`config.mk`:
```
export PLATFORM = asap7
export DESIGN_NAME = data_memory_stack_flat
export DESIGN_NICKNAME = d
export VERILOG_FILES = /design/src/rtl/data_memory_stack_if.sv /design/src/rtl/data_memory_stack.sv /design/src/flat_wrapper.sv
export SDC_FILE = /design/constraint.sdc
export NUM_CORES = 2
export LEC_CHECK = 0
export BUFFER_PORTS_ARGS = -buffer_cell BUFx2_ASAP7_75t_R
export CAP_MARGIN = 20
export CELL_PAD_IN_SITES_DETAIL_PLACEMENT = 1
export CELL_PAD_IN_SITES_GLOBAL_PLACEMENT = 1
export CORE_MARGIN = 1
export CORE_UTILIZATION = 35
export CORNER = BC
export DETAILED_ROUTE_END_ITERATION = 6
export HOLD_SLACK_MARGIN = 3.0
export PLACE_DENSITY_LB_ADDON = 0.1
export SETUP_SLACK_MARGIN = 5.0
export SLEW_MARGIN = 15
export SYNTH_ARGS = -nofsm -noshare
export SYNTH_HDL_FRONTEND = slang
export SYNTH_SLANG_ARGS = --single-unit
export TNS_END_PERCENT = 5
```
`constraint.sdc`:
```
# times in ps, capacitances in fF
create_clock -name clk -period 1130 [get_ports clk]
set_clock_uncertainty 5 [all_clocks]
set_input_delay 339 -clock clk [delete_from_list [all_inputs] [get_ports clk]]
set_output_delay 339 -clock clk [all_outputs]
set_load 10 [all_outputs]
```
`src/rtl/data_memory_stack_if.sv`:
```
// Operation/response bundle for data_memory_stack; master drives ops, slave returns read data and stack status.
interface data_memory_stack_if #(
    parameter int DATA_W = 8,
    parameter int ADDR_W = 8
);
    logic              op_valid;
    logic [2:0]        op;
    logic              sel_rn;
    logic [ADDR_W-1:0] ptr_in;
    logic [DATA_W-1:0] npc_in;
    logic [DATA_W-1:0] rn_in;
    logic [DATA_W-1:0] data_out;
    logic              data_valid;
    logic [ADDR_W-1:0] sp_out;
    logic              stk_ovf;
    logic              stk_unf;

    modport master (
        output op_valid, op, sel_rn, ptr_in, npc_in, rn_in,
        input  data_out, data_valid, sp_out, stk_ovf, stk_unf
    );

    modport slave (
        input  op_valid, op, sel_rn, ptr_in, npc_in, rn_in,
        output data_out, data_valid, sp_out, stk_ovf, stk_unf
    );
endinterface

```
`src/rtl/data_memory_stack.sv`:
```
// Data memory with built-in downward stack pointer: LOAD/POP data one cycle later, one op per cycle, never stalls.
// Optional STACK_LIMIT_EN macro adds a depth counter that rejects PUSH when full and POP when empty.
module data_memory_stack #(
    parameter int                DATA_W      = 8,
    parameter int                ADDR_W      = 8,
    parameter logic [ADDR_W-1:0] SP_RESET    = {ADDR_W{1'b1}},
    parameter int                STACK_DEPTH = 16
) (
    input  logic                clk,
    input  logic                rst,
    data_memory_stack_if.slave  bus
);
    localparam logic [2:0] OP_LOAD  = 3'd1;
    localparam logic [2:0] OP_STORE = 3'd2;
    localparam logic [2:0] OP_PUSH  = 3'd3;
    localparam logic [2:0] OP_POP   = 3'd4;

    if (STACK_DEPTH < 1 || STACK_DEPTH > 2**ADDR_W) begin : g_depth_chk
        $error("data_memory_stack: STACK_DEPTH out of range");
    end

    logic [DATA_W-1:0] mem_q [2**ADDR_W];

    logic [ADDR_W-1:0] sp_q, sp_d, sp_inc;
    logic [DATA_W-1:0] data_out_q, wdata;
    logic              data_valid_q;
    logic              mem_we, rd_en;
    logic [ADDR_W-1:0] mem_waddr, rd_addr;

`ifdef STACK_LIMIT_EN
    localparam int DEPTH_W = $clog2(STACK_DEPTH + 1);
    logic [DEPTH_W-1:0] depth_q, depth_d;
    logic               ovf_q, ovf_d, unf_q, unf_d;
`endif

    always_comb begin
        wdata     = bus.sel_rn ? bus.rn_in : bus.npc_in;
        sp_inc    = sp_q + ADDR_W'(1);
        sp_d      = sp_q;
        mem_we    = 1'b0;
        mem_waddr = bus.ptr_in;
        rd_en     = 1'b0;
        rd_addr   = bus.ptr_in;
`ifdef STACK_LIMIT_EN
        depth_d   = depth_q;
        ovf_d     = 1'b0;
        unf_d     = 1'b0;
`endif
        if (bus.op_valid) begin
            case (bus.op)
                OP_LOAD:  rd_en  = 1'b1;
                OP_STORE: mem_we = 1'b1;
                OP_PUSH: begin
`ifdef STACK_LIMIT_EN
                    if (depth_q == DEPTH_W'(STACK_DEPTH)) begin
                        ovf_d = 1'b1;
                    end else begin
                        mem_we    = 1'b1;
                        mem_waddr = sp_q;
                        sp_d      = sp_q - ADDR_W'(1);
                        depth_d   = depth_q + DEPTH_W'(1);
                    end
`else
                    mem_we    = 1'b1;
                    mem_waddr = sp_q;
                    sp_d      = sp_q - ADDR_W'(1);
`endif
                end
                OP_POP: begin
`ifdef STACK_LIMIT_EN
                    if (depth_q == '0) begin
                        unf_d = 1'b1;
                    end else begin
                        rd_en   = 1'b1;
                        rd_addr = sp_inc;
                        sp_d    = sp_inc;
                        depth_d = depth_q - DEPTH_W'(1);
                    end
`else
                    rd_en   = 1'b1;
                    rd_addr = sp_inc;
                    sp_d    = sp_inc;
`endif
                end
                default: ;
            endcase
        end
    end

    // Storage is never reset; a write coinciding with rst is dropped.
    always_ff @(posedge clk) begin
        if (!rst && mem_we) begin
            mem_q[mem_waddr] <= wdata;
        end
    end

    always_ff @(posedge clk) begin
        if (rst) begin
            sp_q         <= SP_RESET;
            data_out_q   <= '0;
            data_valid_q <= 1'b0;
        end else begin
            sp_q         <= sp_d;
            data_valid_q <= rd_en;
            if (rd_en) begin
                data_out_q <= mem_q[rd_addr];
            end
        end
    end

`ifdef STACK_LIMIT_EN
    always_ff @(posedge clk) begin
        if (rst) begin
            depth_q <= '0;
            ovf_q   <= 1'b0;
            unf_q   <= 1'b0;
        end else begin
            depth_q <= depth_d;
            ovf_q   <= ovf_d;
            unf_q   <= unf_d;
        end
    end

    assign bus.stk_ovf = ovf_q;
    assign bus.stk_unf = unf_q;
`else
    assign bus.stk_ovf = 1'b0;
    assign bus.stk_unf = 1'b0;
`endif

    assign bus.data_out   = data_out_q;
    assign bus.data_valid = data_valid_q;
    assign bus.sp_out     = sp_q;
endmodule

```
`src/flat_wrapper.sv`:
```
// flat-port wrapper written by rule: the top's interface ports become plain ports
module data_memory_stack_flat 
#(
    parameter int                DATA_W      = 8,
    parameter int                ADDR_W      = 8,
    parameter logic [ADDR_W-1:0] SP_RESET    = {ADDR_W{1'b1}},
    parameter int                STACK_DEPTH = 16
)
  (clk, rst, bus_op_valid, bus_op, bus_sel_rn, bus_ptr_in, bus_npc_in, bus_rn_in, bus_data_out, bus_data_valid, bus_sp_out, bus_stk_ovf, bus_stk_unf);
  data_memory_stack_if #(.DATA_W(DATA_W), .ADDR_W(ADDR_W)) bus_i ();
  input  logic clk;
  input  logic rst;
  input wire logic [$bits(bus_i.op_valid)-1:0] bus_op_valid;
  input wire logic [$bits(bus_i.op)-1:0] bus_op;
  input wire logic [$bits(bus_i.sel_rn)-1:0] bus_sel_rn;
  input wire logic [$bits(bus_i.ptr_in)-1:0] bus_ptr_in;
  input wire logic [$bits(bus_i.npc_in)-1:0] bus_npc_in;
  input wire logic [$bits(bus_i.rn_in)-1:0] bus_rn_in;
  output wire logic [$bits(bus_i.data_out)-1:0] bus_data_out;
  output wire logic [$bits(bus_i.data_valid)-1:0] bus_data_valid;
  output wire logic [$bits(bus_i.sp_out)-1:0] bus_sp_out;
  output wire logic [$bits(bus_i.stk_ovf)-1:0] bus_stk_ovf;
  output wire logic [$bits(bus_i.stk_unf)-1:0] bus_stk_unf;
  assign bus_i.op_valid = bus_op_valid;
  assign bus_i.op = bus_op;
  assign bus_i.sel_rn = bus_sel_rn;
  assign bus_i.ptr_in = bus_ptr_in;
  assign bus_i.npc_in = bus_npc_in;
  assign bus_i.rn_in = bus_rn_in;
  assign bus_data_out = bus_i.data_out;
  assign bus_data_valid = bus_i.data_valid;
  assign bus_sp_out = bus_i.sp_out;
  assign bus_stk_ovf = bus_i.stk_ovf;
  assign bus_stk_unf = bus_i.stk_unf;
  data_memory_stack #(.DATA_W(DATA_W), .ADDR_W(ADDR_W), .SP_RESET(SP_RESET), .STACK_DEPTH(STACK_DEPTH)) u_core (.clk(clk), .rst(rst), .bus(bus_i));
endmodule
```
; After elaboration in Yosys (flattened, before gate mapping)
; Memory sizes are Yosys's and may differ from the RTL's. A register that Yosys moved wholly into a read port is not among the register bits.
; Cells that the tools add are included.
[totals]
reg_bits = 9
ramBits = 2048
in_bits = 31
output_inout_bits = 19
elab_cells = 27
n_memories = 1
[op_classes]
n_addsub = 2
n_eq_ne = 4
muxes = 12
reduce_logical = 6
[memory_table]
columns = memory, words, width, read_ports, rd_clocked_by_memory_dff, wr, line
row1 = u_core.mem_q, 256, 8, 1, 1, 1, data_memory_stack.sv:22  ; logic [DATA_W-1:0] mem_q [2**ADDR_W];
[ops]
columns = operator, n
row1 = 8-bit two-way mux, 5
row2 = 8-bit one-hot mux with 2 select lines, 1
row3 = 8-bit by 1-bit adder with 8-bit output (second input constant), 1
row4 = 8-bit by 1-bit subtractor with 8-bit output (second input constant), 1
row5 = 3-bit by 2-bit equality test with 1-bit output (second input constant), 2
row6 = 1-bit two-way mux, 6
row7 = 2-bit OR reduction, 2
row8 = 3-bit by 1-bit equality test with 1-bit output (second input constant), 1
row9 = 3-bit equality test (second input constant), 1
row10 = 2-bit AND reduction, 1
row11 = 2-bit nonzero test, 1
row12 = 1-bit logical AND, 1
row13 = 1-bit zero test, 1

; Longest topological paths before layout
[logic_depth]
depth_word = 7
depth_mapped = 16
depth_no_buf = 10

; Worst setup path after synthesis
; OpenSTA, ideal clock, no wires.
[synth_path]
kind = input port to flip-flop
startpoint = input bus_op[2]
endpoint = register u_core.data_out_q[6] (netlist: u_core.bus.data_out[6]), read port of u_core.mem_q
setup_time_ps = 15.0
arrival_time_ps = 615.4
t_required_ps = 1110.0
slack_ps = 494.5
path_stages = 14
path_buffers = 4
path_cell_list = BUFx3 -> AND2x4 -> AO21x1 -> BUFx3 -> BUFx2 -> BUFx2 -> AND3x1 -> AO221x1 -> OA211x2 -> OA33x2 -> AO21x1 -> OA211x2 -> AOI221x1 -> OA21x2
[synth_via]
elab_chain_len = 4
word_cells_on_any_way = 7
classes_between = 2 x eq/ne / 4 x mux / 1 x reduce/logical
[synth_lines]
columns = element, line
row1 = start: declaration, flat_wrapper.sv:14  ; input wire logic [$bits(bus_i.op)-1:0] bus_op;
row2 = 3-bit by 1-bit equality test with 1-bit output / 3-bit equality test (equally long branches), data_memory_stack.sv:50  ; case (bus.op)
row3 = 2-bit OR reduction (no line), n/a
row4 = 1-bit two-way mux, data_memory_stack.sv:50
row5 = 1-bit two-way mux, data_memory_stack.sv:49  ; if (bus.op_valid) begin
row6 = end: declaration, data_memory_stack.sv:25  ; logic [DATA_W-1:0] data_out_q, wdata;
; Several ways; a longest one is shown, not always the timed one.
; A chain may end at the register's enable or synchronous reset.

; Worst setup path after layout
[layout_path]
startpoint = input bus_op[0]
endpoint = register u_core.data_out_q[6] (netlist: u_core.bus.data_out[6]), read port of u_core.mem_q
; The elaborated chain is that of the path after synthesis.

==> reports/metrics.csv <==
metric,value,unit
slowest_delay,118,ps
nFillCells,21840,
start_util,35.13,%
power.density,4278,mW/mm²
clock.fmax,1191,MHz
drc,0,
grt_pass1_vias,90770,
slew_violations,0,
wl_per_cell,4.322,µm
yosysMostFrequentCell,NAND2x1,
grt_util_all_layers,12.25,%
ys_ff_latch,2065,
yosys-top-cells-area,"DFFHQNx1, OA21x2, NAND2x1",
yosys.cell_types.count,44,
ys_top_cells_by_count,"NAND2x1, OA21x2, DFFHQNx1, BUFx2, AND3x1",
ctsHoldBuffers,0,
slew_headroom,0.9666,%
setup_violations,0,
postCtsResizedCells,0,
postCtsSetupRepairBufs,0,
max_cap_violations,0,
wl,47.03,mm
grt_first_pass_wirelength,64.62,mm
die_w,66.16,µm
finish.utilization,35.69,%
cts.sinks,2065,
dr.pass1.iters,4,
dieArea,0.004378,mm²
tightest_slew,316.9,ps
clk_pin_slew,13,ps
worst_hold_path.num_cells,2,
path_cells,BUFx2 > OR2x6 > OR3x4 > NAND2x2 > BUFx6f > AOI211x1 > OR3x1 > AO33x2 > AO221x1 > AOI22x1 > AOI221x1 > OA21x2,
htree_levels,3,
critPathRequiredTime,1219,ps
rsz0062_at_grt,false,
seq_area_frac_synth,41.79,%
tritoncts,done,
cp_data_arrival_time,929,ps
clock_path_buffers,4,
design.core.area,0.004102,mm²
gp_congestion,0.5662,
synth_top_area_share,41.79,%
hold_viol_final,0,
cp-start-kind,primary input,
syn_area_per_cell,0.1319,µm²
synth_area,0.001441,mm²
portBuffers,47,
numCtsBuffers,120,
dr_total_vias,104000,
synthFlopType,DFFHQNx1,
clk_latency,110,ps
drive_above_1_share,33.83,%
hold_path_class,flop to flop,
grt_overflow,0,
whs,39.53,ps
synthCells,10930,
die_y,66.16,µm
async_reset_ff_share,0,%
p_leak,1.046,µW
postRouteAntennaNets,0,
num-nets-final,10100,
irDropWorstVdd,2247,µV
boundaryPins,50,
critPathMaxFanout,61,
min_period,839.9,ps
yosys_warnings,1,
worst-r2r-cell-count,11,
drt_iter0_drc,2538,
yosysTopAreaCell,DFFHQNx1,
path_class,primary input to flop,
antennaDiodeCount,0,
critPathCaptureType,flop,
area_growth_syn_to_layout,1.599,%
outcome,"finished, final reports clean",
fin_tns_setup,0,ps
finalCritPeriodShare,74.33,%
root_buffer,BUFx16f,
crit_slowest_cell,NAND2x2,
avgViaCountPerCell,9.559,
dp_hpwl,27.57,mm
grt_max_degree,106,
num_rows,237,
[layout by cell type, fill, tap and decap left out, types with 59 or more instances in the layout]
cell type  netlist  routed
AND2x2         104     102
AND3x1         935     934
AO21x1         731     721
AO221x1        276     276
AOI211x1       104     104
BUFx2          999      59
BUFx24           0     123
BUFx3          195     118
DFFHQNx1      2065    2065
INVx1           62      62
NAND2x1       2245    2243
OA211x2        428     428
OA21x2        2090    2090
OA33x2          69      69
OR2x2          243     243
OR3x1          150     149
[kinds of logic after synthesis]
family / Yosys count / share of synthesized area (%)
AO/OA/AOI/OAI: 3838 / 28.73
AND/OR/NAND/NOR: 3752 / 22.90
flip-flops: 2065 / 41.79
buffers and inverters: 1262 / 6.479
XOR/XNOR: 9 / 0.1012
other: 1 / 0.003035
[stage by stage]
stage	setup slack [ps]	cell area (µm²)	cells	total power, µW
after floorplan	494.5	1441	10930	3388
after global placement	236.7	1392	10650	3512
after global routing	285.1	1464	10880	6381
after CTS	362.6	1462	10880	6284
after detailed placement	237.6	1393	10660	3515
final	290.1	1464	10880	6264
[path summary, 6_finish.rpt]
| check | start | end | slack (ps) |
|---|---|---|---|
| max | bus_op[0] | u_core.bus.data_out[6] | 290 |
| min | u_core.mem_q[98][4] | u_core.mem_q[98][4] | 40 |
| max reg2reg | u_core.bus.sp_out[0] | u_core.bus.data_out[6] | 479 |
| min reg2reg | u_core.mem_q[98][4] | u_core.mem_q[98][4] | 40 |
[area by class of cell]
class,instances,area [µm²],area share [%]
clock buffer,193,66.43,4.537
sequential,2065,602.2,41.13
inverter,63,2.770,0.1892
tie,2,0.08748,0.005975
multi-input combinational,7599,746.0,50.96
tap,713,20.79,1.420
clock inverter,25,2.435,0.1663
timing repair buffer,222,23.34,1.594
[power by group]
group | switching (µW) | internal (µW)
clock | 1080 | 1760
sequential | 26.2 | 2800
combinational | 367 | 225
[routing by layer]
layer / GRT usage, % / wire length, µm / vias to the layer above
M7: 0.02495 / 11 / -
M6: 0.01113 / 6 / 2
M5: 1.437 / 764 / 4
M4: 2.803 / 3633 / 350
M3: 25.22 / 22750 / 5116
M2: 29.94 / 19860 / 62260
M1: - / - / 36290
[state kept, by name (all words and copies together), names as in the netlist]
| name | count |
|---|---|
| u_core.bus.data_valid | 1 |
| u_core.bus.data_out | 8 |
| u_core.mem_q | 2048 |
| u_core.bus.sp_out | 8 |
[critical path, delay by kind of cell]
family | cells | cell delay (ps)
buffers and inverters | 2 | 62
AOI/OAI and AO/OA | 6 | 161
and+or+nand+nor | 4 | 228
Power figures use the tool's default switching activity.
